This design was run with a modified .lib file in place of the original IHP SG13G2 PDK's. Gate delays, capacitances and power were changed (see the excerpt below), so these are not the results of the original IHP SG13G2. The PDK's .lef, .gds and wire RC files are unchanged.

===== config.mk =====
export PLATFORM = ihp-sg13g2
export DESIGN_NAME = ws2812_tx
export DESIGN_NICKNAME = d
export VERILOG_FILES = /design/src/rtl/ws2812_tx.sv
export SDC_FILE = /design/constraint.sdc
export NUM_CORES = 1
export LEC_CHECK = 0
export CORE_MARGIN = 30
export CORE_UTILIZATION = 25
export CTS_CLUSTER_DIAMETER = 100
export DETAILED_ROUTE_END_ITERATION = 12
export DONT_BUFFER_PORTS = 1
export LIB_FILES = /design/modified/sg13g2_stdcell_typ_1p20V_25C.lib
export PLACE_DENSITY = 0.39
export SYNTH_ARGS = -nofsm -noshare
export SYNTH_HDL_FRONTEND = slang
export SYNTH_SLANG_ARGS = --single-unit

===== constraint.sdc =====
create_clock -name clk_i -period 2.7 [get_ports clk_i]
set_input_delay 0 -clock clk_i [delete_from_list [all_inputs] [get_ports clk_i]]
set_output_delay 0 -clock clk_i [all_outputs]
set_load 0.02 [all_outputs]

===== src/rtl/ws2812_tx.sv =====
// WS2812/SK6812 serial bit encoder: valid/ready pixel words out as NRZ pulse pairs with latch hold.
// Define WS2812_RGBW_EN for 32-bit RGBW words; the default build sends 24-bit GRB.
module ws2812_tx #(
    parameter int T0H_CNT = 20,
    parameter int T1H_CNT = 40,
    parameter int BIT_CNT = 62,
    parameter int RST_CNT = 15000
) (
    input  logic        clk_i,
    input  logic        rst_i,
    input  logic [31:0] in_data_i,
    input  logic        in_last_i,
    input  logic        in_valid_i,
    output logic        in_ready_o,
    output logic        dout_o,
    output logic        busy_o
);

    localparam int MAX_CNT = (BIT_CNT > RST_CNT) ? BIT_CNT : RST_CNT;
    localparam int CW      = (MAX_CNT > 1) ? $clog2(MAX_CNT) : 1;
`ifdef WS2812_RGBW_EN
    localparam int NBITS = 32;
`else
    localparam int NBITS = 24;
`endif
    localparam int IW = $clog2(NBITS);

    localparam logic [CW-1:0] BIT_LAST = CW'(BIT_CNT - 1);
    localparam logic [CW-1:0] RST_LAST = CW'(RST_CNT - 1);
    localparam logic [CW-1:0] T0H      = CW'(T0H_CNT);
    localparam logic [CW-1:0] T1H      = CW'(T1H_CNT);
    localparam logic [IW-1:0] IDX_TOP  = IW'(NBITS - 1);

    typedef enum logic [1:0] {
        S_LATCH,
        S_IDLE,
        S_BIT
    } state_t;

    state_t           state_q, state_d;
    logic [CW-1:0]    cnt_q, cnt_d;
    logic [NBITS-1:0] shift_q, shift_d;
    logic [IW-1:0]    idx_q, idx_d;
    logic             last_q, last_d;
    logic             dout_q;
    logic [NBITS-1:0] load_word;
    logic             bit_end;
    logic             xfer;
    logic [CW-1:0]    th;

`ifdef WS2812_RGBW_EN
    assign load_word = in_data_i;
`else
    logic unused_data_hi;
    assign load_word      = in_data_i[NBITS-1:0];
    assign unused_data_hi = ^in_data_i[31:NBITS];
`endif

    assign bit_end    = (state_q == S_BIT) && (cnt_q == BIT_LAST);
    // Ready during the final cycle of a non-last word lets the next pixel follow with no gap.
    assign in_ready_o = (state_q == S_IDLE) || (bit_end && (idx_q == '0) && !last_q);
    assign xfer       = in_valid_i && in_ready_o;
    assign th         = shift_q[NBITS-1] ? T1H : T0H;
    assign busy_o     = (state_q != S_IDLE);
    assign dout_o     = dout_q;

    always_comb begin
        state_d = state_q;
        cnt_d   = cnt_q + CW'(1);
        shift_d = shift_q;
        idx_d   = idx_q;
        last_d  = last_q;
        case (state_q)
            S_LATCH: begin
                if (cnt_q == RST_LAST) begin
                    state_d = S_IDLE;
                    cnt_d   = '0;
                end
            end
            S_IDLE: begin
                cnt_d = '0;
            end
            S_BIT: begin
                if (bit_end) begin
                    cnt_d = '0;
                    if (idx_q != '0) begin
                        idx_d   = idx_q - IW'(1);
                        shift_d = {shift_q[NBITS-2:0], 1'b0};
                    end else if (last_q) begin
                        state_d = S_LATCH;
                    end else begin
                        // Underrun within a frame: wait in IDLE without latching.
                        state_d = S_IDLE;
                    end
                end
            end
            default: begin
                state_d = S_LATCH;
                cnt_d   = '0;
            end
        endcase
        if (xfer) begin
            state_d = S_BIT;
            cnt_d   = '0;
            shift_d = load_word;
            idx_d   = IDX_TOP;
            last_d  = in_last_i;
        end
    end

    always_ff @(posedge clk_i) begin
        if (rst_i) begin
            state_q <= S_LATCH;
            cnt_q   <= '0;
            shift_q <= '0;
            idx_q   <= '0;
            last_q  <= 1'b0;
            dout_q  <= 1'b0;
        end else begin
            state_q <= state_d;
            cnt_q   <= cnt_d;
            shift_q <= shift_d;
            idx_q   <= idx_d;
            last_q  <= last_d;
            dout_q  <= (state_q == S_BIT) && (cnt_q < th);
        end
    end

endmodule


===== ihp-sg13g2_excerpts/config.mk =====
# Some lines of ihp-sg13g2/config.mk
# A value set with ?= is a default, which the design's own settings replace.
export DONT_USE_CELLS += \
sg13g2_lgcp_1 \
sg13g2_sighold \
sg13g2_slgcp_1 \
sg13g2_dfrbp_2
export CORE_MARGIN ?= 17.5
export PLACE_DENSITY ?= 0.65
export MIN_ROUTING_LAYER    ?= Metal2
export MAX_ROUTING_LAYER    ?= Metal5

===== ihp-sg13g2_excerpts/tech.lef =====
# Some lines of ihp-sg13g2/lef/sg13g2_tech.lef
LAYER Metal2
  TYPE ROUTING ;
  DIRECTION VERTICAL ;
  PITCH 0.48 ;
  WIDTH 0.20 ;
END Metal2
LAYER Metal3
  TYPE ROUTING ;
  DIRECTION HORIZONTAL ;
  PITCH 0.42 ;
  WIDTH 0.20 ;
END Metal3
LAYER Metal4
  TYPE ROUTING ;
  DIRECTION VERTICAL ;
  PITCH 0.48 ;
  WIDTH 0.20 ;
END Metal4
LAYER Metal5
  TYPE ROUTING ;
  DIRECTION HORIZONTAL ;
  PITCH 0.42 ;
  WIDTH 0.20 ;
END Metal5
# Some lines of ihp-sg13g2/lef/sg13g2_stdcell.lef
SITE CoreSite
  CLASS CORE ;
  SIZE 0.48 BY 3.78 ;
END CoreSite

===== ihp-sg13g2_excerpts/setRC.tcl =====
# Some lines of ihp-sg13g2/setRC.tcl
# kohm/um and pF/um, for estimates until the routed wires are extracted.
set_layer_rc -layer Metal2 -resistance 2.53519E-03 -capacitance 1.69121E-04
set_layer_rc -layer Metal3 -resistance 1.54329E-03 -capacitance 1.82832E-04
set_layer_rc -layer Metal4 -resistance 6.31424E-04 -capacitance 1.66454E-04
set_layer_rc -layer Metal5 -resistance 6.84051E-04 -capacitance 8.57431E-05
set_wire_rc -signal -resistance 2.07259E-03 -capacitance 1.73072E-04
set_wire_rc -clock -resistance 2.48603E-03 -capacitance 1.44812E-04

===== ihp-sg13g2_excerpts/modified/cells.lib =====
/* modified .lib (not the original values) */
/* Excerpt of the modified library that the flow read. It holds, for a selection of cell families,
   the type with the most instances after synthesis (run 1). Some cells of the worst setup path
   after synthesis (run 1) are included. Some of that path's arcs have their delay table, with only
   the index points near the path's slews and loads. Where several tables fit an arc's edges, the
   slowest sets its delay; tables that set no delay on this path are left out. Further tables are
   examples, with their first few index points only. Other cells, attributes and tables are omitted.
   */
/* /design/modified/sg13g2_stdcell_typ_1p20V_25C.lib (modified) */
library (sg13g2_stdcell_typ_1p20V_25C) {
  delay_model : table_lookup;
  capacitive_load_unit (1,pf);
  leakage_power_unit : "1pW";
  time_unit : "1ns";
  voltage_unit : "1V";
  nom_voltage : 1.2;
  power_lut_template (POWER_7x7ds1) {
    variable_1 : input_transition_time;
    variable_2 : total_output_net_capacitance;
  }
  lu_table_template (TIMING_DELAY_7x7ds1) {
    variable_1 : input_net_transition;
    variable_2 : total_output_net_capacitance;
  }
  power_lut_template (passive_POWER_7x1ds1) {
    variable_1 : input_transition_time;
  }
  cell (sg13g2_a21o_1) {
    area : 12.7008;
    pin (X) {
      direction : "output";
      function : "((A1*A2)+B1)";
      max_capacitance : 0.3;
      timing () {
        related_pin : "A2";
        timing_sense : positive_unate;
        timing_type : combinational;
        when : "!B1";
        cell_fall (TIMING_DELAY_7x7ds1) {
          index_1 ("0.0186, 0.0966, 0.174");
          index_2 ("0.001, 0.0234, 0.039");
          values ( \
            "0.0925088, 0.15183, 0.185116", \
            "0.12126, 0.181187, 0.214415", \
            "0.141269, 0.202462, 0.235963" \
          );
        }
      }
    }
    pin (A1) {
      direction : "input";
      capacitance : 0.00274476;
    }
    pin (A2) {
      direction : "input";
      capacitance : 0.00283541;
    }
    pin (B1) {
      direction : "input";
      capacitance : 0.00265795;
    }
  }
  cell (sg13g2_a221oi_1) {
    area : 14.5152;
    cell_leakage_power : 83.6637;
    pin (Y) {
      direction : "output";
      function : "!((A1*A2)+(B1*B2)+C1)";
      max_capacitance : 0.3;
      timing () {
        related_pin : "A1";
        timing_sense : negative_unate;
        timing_type : combinational;
        when : "(A2 * B1 * !B2 * !C1)";
        cell_rise (TIMING_DELAY_7x7ds1) {
          index_1 ("0.0186, 0.0966");
          index_2 ("0.001, 0.0234, 0.039");
          values ( \
            "0.0982468, 0.282762, 0.409327", \
            "0.124326, 0.310776, 0.437656" \
          );
        }
      }
      internal_power () {
        related_pin : "C1";
        rise_power (POWER_7x7ds1) {
          index_1 ("0.0186, 0.0966");
          index_2 ("0.001, 0.0234, 0.039");
          values ( \
            "0.00383201, 0.0041533, 0.00415437", \
            "0.00368468, 0.00390757, 0.00394313" \
          );
        }
      }
    }
    pin (A1) {
      direction : "input";
      capacitance : 0.00299622;
    }
    pin (A2) {
      direction : "input";
      capacitance : 0.00303249;
    }
    pin (B1) {
      direction : "input";
      capacitance : 0.00295378;
    }
    pin (B2) {
      direction : "input";
      capacitance : 0.0030508;
    }
    pin (C1) {
      direction : "input";
      capacitance : 0.00288446;
    }
  }
  cell (sg13g2_and2_1) {
    area : 9.072;
    cell_leakage_power : 78.4377;
    pin (X) {
      direction : "output";
      function : "(A*B)";
      max_capacitance : 0.3;
      timing () {
        related_pin : "A";
        timing_sense : positive_unate;
        timing_type : combinational;
        cell_rise (TIMING_DELAY_7x7ds1) {
          index_1 ("0.0186, 0.0966");
          index_2 ("0.001, 0.0234, 0.039");
          values ( \
            "0.0716013, 0.145889, 0.193088", \
            "0.106366, 0.181705, 0.228822" \
          );
        }
      }
    }
    pin (A) {
      direction : "input";
      capacitance : 0.00305107;
    }
    pin (B) {
      direction : "input";
      capacitance : 0.00304334;
    }
  }
  cell (sg13g2_buf_1) {
    area : 7.2576;
    cell_leakage_power : 60.6744;
    pin (X) {
      direction : "output";
      function : "A";
      max_capacitance : 0.3;
    }
    pin (A) {
      direction : "input";
      capacitance : 0.00262553;
    }
  }
  cell (sg13g2_buf_4) {
    area : 14.5152;
    pin (X) {
      direction : "output";
      function : "A";
      max_capacitance : 1.2;
      timing () {
        related_pin : "A";
        timing_sense : positive_unate;
        timing_type : combinational;
        cell_fall (TIMING_DELAY_7x7ds1) {
          index_1 ("0.0186, 0.0966");
          index_2 ("0.001, 0.0936");
          values ( \
            "0.0368423, 0.0747211", \
            "0.0589086, 0.0973824" \
          );
        }
      }
    }
    pin (A) {
      direction : "input";
      capacitance : 0.00429449;
    }
  }
  cell (sg13g2_dfrbpq_1) {
    area : 48.9888;
    cell_leakage_power : 331.835;
    pin (Q) {
      direction : "output";
      function : "IQ";
      max_capacitance : 0.3;
      timing () {
        related_pin : "CLK";
        timing_sense : non_unate;
        timing_type : rising_edge;
        cell_fall (TIMING_DELAY_7x7ds1) {
          index_1 ("0.0186, 0.0966");
          index_2 ("0.0234, 0.039, 0.0648");
          values ( \
            "0.140109, 0.1633, 0.201576", \
            "0.165392, 0.188674, 0.22693" \
          );
        }
      }
    }
    pin (CLK) {
      direction : "input";
      capacitance : 0.00276968;
      internal_power () {
        rise_power (passive_POWER_7x1ds1) {
          index_1 ("0.0186, 0.0966");
          values ( \
            "0.00684902, 0.00660951" \
          );
        }
      }
    }
    pin (D) {
      direction : "input";
      capacitance : 0.00141962;
    }
    pin (RESET_B) {
      direction : "input";
      capacitance : 0.00508666;
    }
    ff (IQ,IQN) {
      clear : "RESET_B'";
      clocked_on : "CLK";
      next_state : "D";
    }
  }
  cell (sg13g2_inv_1) {
    area : 5.4432;
    cell_leakage_power : 41.5821;
    pin (Y) {
      direction : "output";
      function : "!(A)";
      max_capacitance : 0.3;
      timing () {
        related_pin : "A";
        timing_sense : negative_unate;
        timing_type : combinational;
        cell_rise (TIMING_DELAY_7x7ds1) {
          index_1 ("0.0186, 0.0966");
          index_2 ("0.001, 0.0234, 0.039");
          values ( \
            "0.0154235, 0.0636727, 0.0961028", \
            "0.0298751, 0.0955342, 0.129256" \
          );
        }
      }
    }
    pin (A) {
      direction : "input";
      capacitance : 0.00352696;
    }
  }
  cell (sg13g2_mux2_1) {
    area : 18.144;
    cell_leakage_power : 167.511;
    pin (X) {
      direction : "output";
      function : "(!S*A0)+(S*A1)";
      max_capacitance : 0.3;
      timing () {
        related_pin : "A0";
        timing_sense : positive_unate;
        timing_type : combinational;
        cell_rise (TIMING_DELAY_7x7ds1) {
          index_1 ("0.0186, 0.0966");
          index_2 ("0.001, 0.0234");
          values ( \
            "0.0723191, 0.136964", \
            "0.104828, 0.169777" \
          );
        }
      }
      internal_power () {
        related_pin : "S";
        rise_power (POWER_7x7ds1) {
          index_1 ("0.0186, 0.0966");
          index_2 ("0.001, 0.0234, 0.039");
          values ( \
            "0.010166, 0.0105923, 0.0106231", \
            "0.0100637, 0.0104683, 0.0105337" \
          );
        }
      }
    }
    pin (A0) {
      direction : "input";
      capacitance : 0.00336447;
    }
    pin (A1) {
      direction : "input";
      capacitance : 0.00349038;
    }
    pin (S) {
      direction : "input";
      capacitance : 0.00611088;
    }
  }
  cell (sg13g2_nand2_1) {
    area : 7.2576;
    cell_leakage_power : 59.3093;
    pin (Y) {
      direction : "output";
      function : "!(A*B)";
      max_capacitance : 0.3;
    }
    pin (A) {
      direction : "input";
      capacitance : 0.00328996;
    }
    pin (B) {
      direction : "input";
      capacitance : 0.00339506;
    }
  }
  cell (sg13g2_nand4_1) {
    area : 10.8864;
    pin (Y) {
      direction : "output";
      function : "!(A*B*C*D)";
      max_capacitance : 0.3;
      timing () {
        related_pin : "A";
        timing_sense : negative_unate;
        timing_type : combinational;
        cell_fall (TIMING_DELAY_7x7ds1) {
          index_1 ("0.0186, 0.0966");
          index_2 ("0.001, 0.0234, 0.039");
          values ( \
            "0.047428, 0.196054, 0.297733", \
            "0.0691256, 0.223686, 0.325746" \
          );
        }
      }
    }
    pin (A) {
      direction : "input";
      capacitance : 0.00327297;
    }
    pin (B) {
      direction : "input";
      capacitance : 0.00343179;
    }
    pin (C) {
      direction : "input";
      capacitance : 0.00345314;
    }
    pin (D) {
      direction : "input";
      capacitance : 0.00341925;
    }
  }
  cell (sg13g2_nor2_1) {
    area : 7.2576;
    cell_leakage_power : 70.485;
    pin (Y) {
      direction : "output";
      function : "!(A+B)";
      max_capacitance : 0.3;
    }
    pin (A) {
      direction : "input";
      capacitance : 0.00443939;
    }
    pin (B) {
      direction : "input";
      capacitance : 0.00426183;
    }
  }
  cell (sg13g2_nor3_2) {
    area : 16.3296;
    pin (Y) {
      direction : "output";
      function : "!(A+B+C)";
      max_capacitance : 0.6;
      timing () {
        related_pin : "B";
        timing_sense : negative_unate;
        timing_type : combinational;
        cell_rise (TIMING_DELAY_7x7ds1) {
          index_1 ("0.0186, 0.0966");
          index_2 ("0.001, 0.0468");
          values ( \
            "0.051758, 0.215516", \
            "0.0713949, 0.23879" \
          );
        }
      }
    }
    pin (A) {
      direction : "input";
      capacitance : 0.00840915;
    }
    pin (B) {
      direction : "input";
      capacitance : 0.00839763;
    }
    pin (C) {
      direction : "input";
      capacitance : 0.0081349;
    }
  }
  cell (sg13g2_o21ai_1) {
    area : 9.072;
    cell_leakage_power : 72.1848;
    pin (Y) {
      direction : "output";
      function : "!((A1+A2)*B1)";
      max_capacitance : 0.3;
      timing () {
        related_pin : "A1";
        timing_sense : negative_unate;
        timing_type : combinational;
        cell_rise (TIMING_DELAY_7x7ds1) {
          index_1 ("0.0186, 0.0966");
          index_2 ("0.001, 0.0234, 0.039");
          values ( \
            "0.0454522, 0.152066, 0.225069", \
            "0.0648368, 0.174102, 0.247297" \
          );
        }
      }
    }
    pin (A1) {
      direction : "input";
      capacitance : 0.00397843;
    }
    pin (A2) {
      direction : "input";
      capacitance : 0.00394191;
    }
    pin (B1) {
      direction : "input";
      capacitance : 0.00378736;
    }
  }
  cell (sg13g2_or4_1) {
    area : 14.5152;
    cell_leakage_power : 83.153;
    pin (X) {
      direction : "output";
      function : "(A+B+C+D)";
      max_capacitance : 0.3;
      timing () {
        related_pin : "C";
        timing_sense : positive_unate;
        timing_type : combinational;
        cell_fall (TIMING_DELAY_7x7ds1) {
          index_1 ("0.174, 0.3294");
          index_2 ("0.001, 0.0234, 0.039");
          values ( \
            "0.149262, 0.210954, 0.240127", \
            "0.17306, 0.236839, 0.266478" \
          );
        }
      }
    }
    pin (A) {
      direction : "input";
      capacitance : 0.00333833;
    }
    pin (B) {
      direction : "input";
      capacitance : 0.00322132;
    }
    pin (C) {
      direction : "input";
      capacitance : 0.00317906;
    }
    pin (D) {
      direction : "input";
      capacitance : 0.00307315;
    }
  }
  cell (sg13g2_tiehi) {
    area : 7.2576;
    cell_leakage_power : 53.4208;
    pin (L_HI) {
      direction : "output";
      function : "1";
    }
  }
  cell (sg13g2_xnor2_1) {
    area : 14.5152;
    cell_leakage_power : 171.395;
    pin (Y) {
      direction : "output";
      function : "!(A^B)";
      max_capacitance : 0.3;
      timing () {
        related_pin : "A";
        timing_sense : non_unate;
        timing_type : combinational;
        cell_rise (TIMING_DELAY_7x7ds1) {
          index_1 ("0.0186, 0.0966");
          index_2 ("0.001, 0.0234, 0.039");
          values ( \
            "0.0538521, 0.184551, 0.273584", \
            "0.0811184, 0.216397, 0.30579" \
          );
        }
      }
    }
    pin (A) {
      direction : "input";
      capacitance : 0.00652128;
    }
    pin (B) {
      direction : "input";
      capacitance : 0.00590244;
    }
  }
}

The following results are with the modified .lib, not the original.
# Word-level counts from Yosys, hierarchy flattened
# Cells that the tools add are included.
[totals]
wordCells = 60
output_inout_bits = 3
inputBits = 36
regBits = 47
[classes]
mux = 18
order_cmp = 1
bitwise = 1
addsub = 2
eq_ne = 12
n_reduce_logical = 18
[op_table]
columns = ["cell", "n"]
rows = [
  ["24-bit two-way mux", 4],
  ["14-bit two-way mux", 2],
  ["14-bit case mux with 2 select lines", 1],
  ["5-bit two-way mux", 4],
  ["14-bit by 1-bit adder with 14-bit output (second input constant)", 1],
  ["14-bit == test (second input constant)", 1],
  ["14-bit by 6-bit == test with 1-bit output (second input constant)", 1],
  ["14-bit by 6-bit < comparator with 1-bit output", 1],
  ["3-bit inequality test (second input constant)", 3],
  ["2-bit two-way mux", 4],
  ["2-bit inequality test (second input constant)", 4],
  ["4-bit AND reduction", 2],
  ["6-bit two-way mux", 1],
  ["2-bit case mux with 3 select lines", 1],
  ["3-bit AND reduction", 2],
  ["2-bit nonzero test", 3],
  ["1-bit logical AND", 5],
  ["5-bit zero test", 1],
  ["5-bit nonzero test", 1],
  ["5-bit by 1-bit subtractor with 5-bit output (second input constant)", 1],
  ["2-bit by 1-bit == test with 1-bit output (second input constant)", 1],
  ["2-bit == test (second input constant)", 1],
  ["2-bit zero test", 1],
  ["2-bit by 1-bit inequality test with 1-bit output (second input constant)", 1],
  ["5 further kinds", 5],
]

# Longest topological paths before layout
# Gate-level depths: netlist (run 1).
[logic_depth]
word_depth = 8
mapped_depth = 9
depth_no_buf = 5

# Least setup slack after synthesis (run 1)
# OpenSTA, ideal clock, no wires.
[synth_timing]
path_kind = "register to register"
from = "register cnt_q[10]"
to = "register shift_q[23]"
path_buffers = 2
setup_time_ps = 91
path_slack_ps = 1663
required_ps = 2609
arrival_time_ps = 946
stages_incl_launch_ff = 8
synth_period_minus_slack_ps = 1037
cell_sequence = "dfrbpq_1 nor3_2 nand4_1 or4_1 a21o_1 buf_4 buf_4 a221oi_1"
[synth_via]
elab_chain_len = 8
word_cells_on_any_way = 11
cone_classes = "eq/ne (1); mux (1); reduce/logical (9)"
[synth_rtl]
columns = ["element", "line_no", "text"]
rows = [
  ["start, declared", "41", "logic [CW-1:0] cnt_q, cnt_d;"],
  ["start signal, assigned", "121", "cnt_q <= cnt_d;"],
  ["14-bit by 6-bit == test with 1-bit output (*)", "59", "assign bit_end = (state_q == S_BIT) && (cnt_q == BIT_LAST);"],
  ["1-bit logical AND (*)", "59", ""],
  ["1-bit logical AND (2 in a row)", "61", "assign in_ready_o = (state_q == S_IDLE) || (bit_end && (idx_q == '0) && !last_q);"],
  ["1-bit logical OR", "61", ""],
  ["1-bit logical AND", "62", "assign xfer = in_valid_i && in_ready_o;"],
  ["2-bit nonzero test (no line)", "--", ""],
  ["3-bit AND reduction (no line)", "--", ""],
  ["end signal, assigned", "122", "shift_q <= shift_d;"],
  ["end, declared", "42", "logic [NBITS-1:0] shift_q, shift_d;"],
]
# Every way passes the cells marked *; elsewhere a longest branch is shown, timed or not.
# A chain may end at the register's enable or synchronous reset.

# Worst setup path in the final report (run 1)
[layout_timing]
from = "register cnt_q[10]"
to = "register shift_q[14]"
# Same word-level chain as after synthesis.

# Cells and area after synthesis (run 1), for the excerpt's cell types
[synth_cells_by_type]
columns = ["lib_cell", "n", "area_um2"]
rows = [
  ["dfrbpq_1", 47, 2302.5],
  ["nor2_1", 41, 297.6],
  ["inv_1", 26, 141.5],
  ["mux2_1", 24, 435.5],
  ["a221oi_1", 23, 333.8],
  ["buf_1", 11, 79.8],
  ["xnor2_1", 9, 130.6],
  ["nand2_1", 9, 65.3],
  ["nand4_1", 6, 65.3],
  ["or4_1", 4, 58.1],
  ["nor3_2", 3, 49.0],
  ["buf_4", 3, 43.5],
  ["a21o_1", 3, 38.1],
  ["and2_1", 2, 18.1],
  ["o21ai_1", 2, 18.1],
  ["tiehi", 1, 7.3],
  ["types not in the excerpt (16)", 58, 616.9],
  ["all cells", 272, 4701.1],
]

# Cell delays on the worst setup path before layout (run 1)
# OpenSTA, ideal clock, no wires.
[synth_path_start]
path_kind = "register to register"
launch_clock_arrival_ns = 0.0000
[synth_arcs]
columns = ["lib_cell", "pins", "edge_in_out", "in_slew_ns", "output_load_pF", "arc_delay_ns", "out_arrival_ns"]
rows = [
  ["dfrbpq_1", "CLK to Q", "rise to fall", 0.0000, 0.0246, 0.1359, 0.1359],
  ["nor3_2", "B to Y", "fall to rise", 0.0551, 0.0128, 0.1034, 0.2393],
  ["nand4_1", "A to Y", "rise to fall", 0.0942, 0.0204, 0.2021, 0.4414],
  ["or4_1", "C to X", "fall to fall", 0.2114, 0.0121, 0.1858, 0.6272],
  ["a21o_1", "A2 to X", "fall to fall", 0.0512, 0.0041, 0.1128, 0.7400],
  ["buf_4", "A to X", "fall to fall", 0.0298, 0.0324, 0.0529, 0.7929],
  ["buf_4", "A to X", "fall to fall", 0.0233, 0.0305, 0.0502, 0.8431],
  ["a221oi_1", "A1 to Y", "fall to rise", 0.0224, 0.0014, 0.1029, 0.9460],
]
[synth_path_end]
arrival_time_ns = 0.9460
required_ns = 2.6086
path_slack_ns = 1.6626

The following results are with the modified .lib, not the original.
==> flow_summary.json, run 1 <==
{
  "rsz0062_at_grt": "false",
  "slew_headroom": 0.836,
  "dr.pass1.iters": 4,
  "stdcell_area_sq_um": 5550,
  "placed_area_sq_um": 4960,
  "maxCapViolations": 0,
  "most-common-layout-cells": "dfrbpq_1, tiehi, nor2_1",
  "crit_required_ns": 2.76,
  "ys_types": 32,
  "clock_path_buffers": 2,
  "wirelength_um": 9420,
  "place_hpwl_um": 6790,
  "vias_per_cell": 5.67,
  "syn_area_sq_um": 4700,
  "grt_pass1_vias": 2159,
  "core-area_sq_um": 18600,
  "gp_congestion": 0.494,
  "drc_errors": 0,
  "portBuffers": 0,
  "overflow": 0,
  "syn_avg_cell_area_sq_um": 17.3,
  "start_kind": "flop",
  "initial_utilization": 0.253,
  "area_growth_pct": 18.0,
  "synthFlopType": "dfrbpq_1",
  "status": "completed",
  "cts_made_buffers": 9,
  "finish.utilization": 0.298,
  "grt_start_max_net_pins": 32,
  "drive_above_1_share": 0.0424,
  "min_path_cells": 2,
  "finalMaxSlewViolations": 0,
  "tightest_slew_ns": 0.412,
  "ant_nets": 0,
  "regToRegSetupSlack_ns": 1.12,
  "timing.final.crit_share": 0.587,
  "ir_drop_mv": 3.28,
  "fillerInstances": 1248,
  "syn_inst": 272,
  "p_per_area_nw_per_um2": 169,
  "grt_pass1_wl_um": 14500,
  "rows": 36,
  "cellLeakagePower_nw": 753,
  "diodes": 0,
  "grtUsageTotal": 0.0336,
  "wire_per_inst_um": 26.6,
  "setup_viol": 0,
  "regArea_sq_um": 2300,
  "yosysWarnings": 1,
  "end_kind": "flop",
  "cp.arrival_ns": 1.64,
  "synth_seq_cells": 47,
  "multi_input_area_sq_um": 2080,
  "dr_total_vias": 2006,
  "final_nets": 391,
  "postCtsSetupBuffers": 0,
  "drt_iter0_drc": 67,
  "fmax_mhz": 631,
  "cts.clk_slew.worst_paths_ns": 0.03,
  "cts_tree": "done",
  "tap_cells": 0,
  "drv_fanout": 0,
  "synth_seq_area_share": 0.490,
  "die_w_um": 197,
  "r2r_cells": 8,
  "crit_type": "flop to flop",
  "fin_worst_skew_ns": 0.00317,
  "die_area_sq_um": 38900,
  "period_needed_ns": 1.58,
  "p_total_mw": 0.938,
  "antenna_found_initial": 0,
  "ioPinCount": 39,
  "clock_sinks": 47,
  "hold_viol": 0,
  "die_h_um": 197,
  "path_max_fanout": 8,
  "cts_root_buf": "buf_4",
  "clk_latency_ns": 0.13,
  "cts.htree.levels": 3,
  "hold_class": "input pin to flop",
  "tns_ns": 0
}
-- flip-flops by register name, indices dropped and copies added, names as in the netlist --
name     count
dout_o       1
idx_q        5
state_q      2
shift_q     24
last_q       1
cnt_q       14
-- power breakdown --
part	total, mW	internal [mW]	switching, mW
combinational	0.0542	0.0249	0.0293
clock	0.291	0.132	0.159
sequential	0.592	0.588	0.00481
total	0.938	0.744	0.193
-- layer usage --
| layer | share of wire | routed length [um] | track usage |
|---|---|---|---|
| Metal3 | 0.48 | 4490 | 0.0583 |
| Metal5 | 0 | 0 | 0 |
| Metal4 | 0.0015 | 14 | 0 |
| Metal2 | 0.52 | 4920 | 0.0782 |
-- repair_timing --
| item | in CTS | in global routing |
|---|---|---|
| gates resized for setup | 0 | 0 |
| hold buffers | 23 | 2 |
| hold endpoints to repair | 31 | 2 |
-- cell type report --
cell class                 instances  area share
sequential                        47       0.415
multi-input combinational        180       0.374
timing repair buffer              44      0.0985
tie                               47      0.0615
inverter                          26      0.0255
clock buffer                      10      0.0252
-- per-stage QoR --
| stage | worst slack, ns | hold WS (ns) | cells |
|---|---|---|---|
| final | 1.12 | 0.00523 | 354 |
| after floorplan | 1.66 | 0.108 | 318 |
| after global routing | 0.978 | 0.00262 | 354 |
| after detailed placement | 1.20 | 0.0690 | 314 |
| after CTS | 1.10 | 0.00145 | 347 |
| after global placement | 1.19 | 0.0645 | 314 |
-- cell families (layout without fill, tap and decap cells) --
logic type	after synthesis	count (layout)	share of synthesized area
and+or+nand+nor	102	102	0.195
DFF	47	47	0.490
buffers and inverters	44	80	0.0672
AOI/OAI and AO/OA	37	37	0.102
muxes	24	24	0.0926
xor gates and xnor gates	17	17	0.0525
other	1	47	0.00154
-- critical path, stage by stage, from the launching register on --
cell	delay, ns
dfrbpq_1	0.16
nor3_2	0.12
nand4_1	0.28
or4_1	0.21
a21o_1	0.17
buf_1	0.10
buf_1	0.09
a221oi_1	0.13
dlygate4sd3_1	0.23
-- Yosys cell counts (6+ instances only) --
cell type / instances / area, sq um
nand3_1: 7 / 63.5
dfrbpq_1: 47 / 2300
mux2_1: 24 / 435
xnor2_1: 9 / 131
nor2_1: 41 / 298
inv_1: 26 / 142
nor3_1: 10 / 90.7
xor2_1: 8 / 116
a221oi_1: 23 / 334
a21oi_1: 7 / 63.5
nand2_1: 9 / 65.3
nand4_1: 6 / 65.3
buf_1: 11 / 79.8
-- path summary, 6_finish.rpt --
check	from	end
worst max-delay path	cnt_q[10]	shift_q[14]
worst min-delay path	in_data_i[7]	shift_q[7]
worst max register to register	cnt_q[10]	shift_q[14]
worst min register to register	idx_q[4]	idx_q[4]
(Power assumes the default switching activity.)
==> run 2, diff against run 1 <==
Settings changed: ABC_AREA from default to 1.
Clock period 2.7 ns to 1.6 ns, I/O delays scaled along.
The following results are with the modified .lib, not the original.
==> flow_summary.json, run 2 <==
{
  "status": "completed",
  "final_common_cell": "nand2_1",
  "syn_inst": 359,
  "cp.arrival_ns": 1.22,
  "clock_path_buffers": 2,
  "syn_area_sq_um": 4850,
  "p_total_mw": 1.79,
  "drc_errors": 0,
  "ioPinCount": 39,
  "setup_viol": 0,
  "most-common-layout-cells": "nand2_1, nand3_1, inv_1, dfrbpq_1, tiehi",
  "largest_register": "shift_q",
  "yosysTopAreaCell": "dfrbpq_1",
  "hold_class": "input pin to flop",
  "p_int_mw": 1.44,
  "power.share.clock": 0.417,
  "clk_latency_ns": 0.10,
  "die_w_um": 199,
  "slowest_stage": "nor2b_2",
  "synth_most_common_cell": "nand2_1",
  "synth_commonest_cells": "nand2_1, nand3_1, dfrbpq_1, inv_1, a21oi_1",
  "area_growth_pct": 12.6,
  "ir_drop_mv": 5.37,
  "ant_nets": 0,
  "portBuffers": 0,
  "dr.pass1.iters": 4,
  "synth_area_leaders": "dfrbpq_1, nand2_1, nand3_1",
  "min_to": "last_q",
  "synth_seq_cells": 47,
  "reg2reg_from": "cnt_q[6]",
  "finalMaxSlewViolations": 0,
  "fin_worst_skew_ns": 0.00252,
  "end_kind": "flop",
  "fmax_mhz": 831,
  "cpPeakStageDelay_ns": 0.13,
  "wire_per_inst_um": 22.3,
  "core-area_sq_um": 18900,
  "rr_endpoint": "shift_q[6]",
  "largest_reg_flops": 24,
  "fin_hold_ws_ns": 0.0526,
  "initial_utilization": 0.257,
  "power_switching_mw": 0.354,
  "placed_area_sq_um": 5170,
  "clock_sinks": 47,
  "sw_frac_of_total": 0.198,
  "cellLeakagePower_nw": 755,
  "grt_pass1_wl_um": 14800,
  "ys_types": 21,
  "finish.utilization": 0.290,
  "final_nets": 460,
  "dr_total_vias": 2239,
  "cts.htree.levels": 3,
  "vias_per_cell": 5.29,
  "diodes": 0,
  "tightest_slew_ns": 0.305,
  "min_from": "rst_i",
  "place_hpwl_um": 7050,
  "cts.clk_slew.worst_paths_ns": 0.02,
  "tns_ns": 0,
  "crit_required_ns": 1.61,
  "cts_made_buffers": 9,
  "tap_cells": 0,
  "postCtsSetupBuffers": 0,
  "period_needed_ns": 1.20,
  "critPathBufInv": 3,
  "die_area_sq_um": 39700,
  "die_h_um": 199,
  "synthFlopType": "dfrbpq_1",
  "stdcell_area_sq_um": 5470,
  "synth_top_area_frac": 0.474,
  "path_max_fanout": 8,
  "drv_fanout": 0,
  "syn_avg_cell_area_sq_um": 13.5,
  "hold_viol": 0,
  "rsz0062_at_grt": "false",
  "overflow": 0,
  "p_per_area_nw_per_um2": 328,
  "timing.final.crit_share": 0.752,
  "grt_pass1_vias": 2390,
  "rows": 36,
  "wirelength_um": 9420,
  "drive_above_1_share": 0.0473,
  "regToRegSetupSlack_ns": 0.40,
  "cp_common_cell": "nand2_1",
  "yosysWarnings": 1,
  "antenna_found_initial": 0,
  "grtUsageTotal": 0.0331,
  "r2r_cells": 12,
  "cp_cell_sequence": "inv_1 > nand2_1 > nor2_1 > nor2b_2 > nand4_1 > nand2_2 > nand2_2 > buf_1 > buf_1 > nand2_1 > nand2_1 > a21oi_1",
  "maxCapViolations": 0,
  "grt_start_max_net_pins": 29,
  "start_kind": "flop",
  "drt_iter0_drc": 70,
  "pwr-share-comb": 0.026,
  "reg_top3": "shift_q (24), cnt_q (14), idx_q (5)",
  "crit_type": "flop to flop",
  "seq_power_share": 0.557,
  "slew_headroom": 0.878,
  "gp_congestion": 0.495,
  "cts_root_buf": "buf_8",
  "min_path_cells": 3,
  "cts_tree": "done",
  "cp_top_family": "simple AND/OR/NAND/NOR gates",
  "synth_seq_area_share": 0.474
}
run 2: cell families after synthesis:
kind of cell	count (synthesis)	synth area share
buffers and inverters	66	0.0871
AO/OA/AOI/OAI	39	0.0736
flip-flops	47	0.474
AND/OR/NAND/NOR	195	0.330
XOR/XNOR	11	0.0329
other	1	0.00150
run 2: area by class of cell:
cell class / count / area (sq um)
multi-input combinational: 245 / 2120
sequential: 47 / 2300
tie: 47 / 341
clock buffer: 10 / 221
fill: 1352 / 13400
inverter: 47 / 256
timing repair buffer: 27 / 225
run 2: tightest hold or removal path, cell delays in order:
cell     delay, ns
inv_1         0.07
o21ai_1       0.04
a21oi_1       0.02
run 2: worst max-delay path by stage:
stage | start | end | slack [ns] | depth (start not counted)
3_5_place_dp | cnt_q[10] | shift_q[1] | 0.35 | 11
3_3_place_gp | cnt_q[10] | shift_q[1] | 0.38 | 11
4_1_cts | cnt_q[10] | shift_q[1] | 0.35 | 11
5_1_grt | cnt_q[6] | shift_q[0] | 0.23 | 12
6_report | cnt_q[6] | shift_q[6] | 0.40 | 12
2_1_floorplan | cnt_q[4] | idx_q[3] | 0.68 | 7
run 2: through the flow:
step,worst slack [ns],instances
after CTS,0.350,419
final,0.396,423
after detailed placement,0.355,406
after floorplan,0.675,405
after global placement,0.377,406
after global routing,0.229,423
run 2: per-layer routing:
layer / vias up / wire [um] / GRT usage
Metal1: 1264 / - / -
Metal4: 0 / 25 / 0
Metal3: 6 / 4460 / 0.0581
Metal2: 969 / 4940 / 0.0759
Metal5: - / 0 / 0
run 2: power groups by stage:
stage / Clock [mW] / Combinational, mW / Sequential (mW)
6_report: 0.748 / 0.0467 / 0.998
5_1_grt: 0.824 / 0.0561 / 0.998
4_1_cts: 0.788 / 0.0437 / 0.997
3_5_place_dp: 0 / 0.0314 / 1.00
3_3_place_gp: 0 / 0.0314 / 1.00
2_1_floorplan: 0 / 0.0380 / 1.00
run 2: what timing repair did:
item,CTS,global route
hold buffers,3,0
resized for setup,0,0
endpoints found under the hold margin,29,0
==> run 3, diff against run 2 <==
Settings changed: PLACE_DENSITY 0.39 to 0.4.
Clock period 1.6 ns to 1.1 ns, I/O delays scaled along.
The following results are with the modified .lib, not the original.
==> flow_summary.json, run 3 (same netlist as run 2, synthesis figures left out) <==
{
  "status": "completed",
  "place_hpwl_um": 7060,
  "hold_viol": 0,
  "place_worst_setup_slack_ns": 0.0556,
  "fin_worst_skew_ns": 0.00302,
  "gp_congestion": 0.491,
  "grtUsageTotal": 0.0329,
  "slowest_stage": "dfrbpq_1",
  "tightest_slew_ns": 0.154,
  "portBuffers": 0,
  "initial_utilization": 0.257,
  "drt_iter0_drc": 67,
  "reg_top3": "shift_q (24), cnt_q (14), idx_q (5)",
  "wire_per_inst_um": 21.1,
  "fmax_mhz": 1010,
  "cts_root_buf": "buf_8",
  "metal3_wirelength_um": 4190,
  "dr.pass1.iters": 4,
  "cts_tree": "done",
  "cp_cell_sequence": "inv_1 > nand2_2 > nor2_2 > nor2b_2 > nand2_2 > nor2_2 > buf_1 > nand2_1 > nand2_1 > nand2_1 > a21oi_1",
  "wl_metal2_um": 5110,
  "regArea_sq_um": 2300,
  "clock_sinks": 47,
  "dr_total_vias": 2255,
  "clock_path_buffers": 2,
  "diodes": 0,
  "cts_made_buffers": 9,
  "period_needed_ns": 0.986,
  "crit_required_ns": 1.12,
  "final_nets": 480,
  "cp_common_cell": "nand2_1",
  "top_usage_layer": "Metal2",
  "crit_type": "flop to flop",
  "drv_fanout": 0,
  "overflow": 0,
  "grt_start_max_net_pins": 29,
  "final_common_cell": "nand2_1",
  "cp.arrival_ns": 1.00,
  "multi_input_area_sq_um": 2140,
  "start_kind": "flop",
  "largest_register": "shift_q",
  "maxCapViolations": 0,
  "die_area_sq_um": 39700,
  "clk_latency_ns": 0.10,
  "core-area_sq_um": 18900,
  "vias_per_cell": 5.09,
  "cpPeakStageDelay_ns": 0.12,
  "finish.utilization": 0.302,
  "cts.clk_slew.worst_paths_ns": 0.02,
  "metal2_usage": 0.0769,
  "timing.final.crit_share": 0.896,
  "metal4_usage": 0,
  "setup_ws_ns": 0.114,
  "tap_cells": 0,
  "ant_nets": 0,
  "rows": 36,
  "cellLeakagePower_nw": 743,
  "grt_pass1_wl_um": 14800,
  "drive_above_1_share": 0.0903,
  "rsz0062_at_grt": "false",
  "slew_headroom": 0.938,
  "cts.htree.levels": 3,
  "wirelength_um": 9340,
  "area_growth_pct": 17.5,
  "metal3_usage": 0.0565,
  "path_max_fanout": 7,
  "most-common-layout-cells": "nand2_1, nand3_1, inv_1, dfrbpq_1, tiehi",
  "tns_ns": 0,
  "largest_reg_flops": 24,
  "antenna_found_initial": 0,
  "drc_errors": 0,
  "setup_viol": 0,
  "grt_pass1_vias": 2454,
  "ioPinCount": 39,
  "die_w_um": 199,
  "hold_class": "input pin to flop",
  "p_per_area_nw_per_um2": 456,
  "fillerInstances": 1343,
  "die_h_um": 199,
  "finalMaxSlewViolations": 0,
  "ir_drop_mv": 9.69,
  "dr_wl_metal4_um": 46,
  "end_kind": "flop"
}
run 3: power breakdown:
group | switching [mW] | internal [mW] | total [mW]
registers | 0.00575 | 1.45 | 1.45
clock network | 0.449 | 0.628 | 1.08
logic | 0.0542 | 0.0182 | 0.0724
total | 0.509 | 2.09 | 2.60
run 3: path summary, 6_finish.rpt:
kind | from | endpoint | slack, ns | cells after the start
max | cnt_q[6] | shift_q[17] | 0.11 | 11
min | in_valid_i | shift_q[5] | 0.06 | 3
max reg2reg | cnt_q[6] | shift_q[17] | 0.11 | 11
min reg2reg | cnt_q[0] | cnt_q[0] | 0.21 | 1
run 3: metrics by stage:
step / cells / cell area, sq um / hold slack [ns] / power [mW]
CTS: 436 / 5620 / 0.0551 / 2.65
floorplan: 405 / 5190 / 0.0897 / 1.51
global placement: 423 / 5350 / 0.0617 / 1.51
global route: 443 / 5700 / 0.0598 / 2.73
detailed placement: 423 / 5350 / 0.0608 / 1.51
finish: 443 / 5700 / 0.0572 / 2.60
run 3: cell type report:
| class | instances | share of cell area |
|---|---|---|
| flip-flops and latches | 47 | 0.404 |
| inverters | 47 | 0.0449 |
| tie cells | 47 | 0.0598 |
| clock buffers | 10 | 0.0388 |
| multi-input cells | 245 | 0.375 |
| repair buffers | 47 | 0.0773 |
run 3: timing repair:
action,in CTS,in global routing
gates resized for setup,0,7
hold buffers,3,0
endpoints found under the hold margin,29,0
setup endpoints to repair,0,29
setup buffers,0,3
run 3: layer usage:
metal	vias up	part of all wire
Metal1	1304	-
Metal3	10	0.45
Metal2	941	0.55
Metal5	-	0
Metal4	0	0.0049
run 3: critical path: cells and delay by family (launching register included):
kind / cells / cell delay (ns)
AOI/OAI and AO/OA: 1 / 0.06
buffers and inverters: 2 / 0.17
DFF: 1 / 0.12
and+or+nand+nor: 8 / 0.55
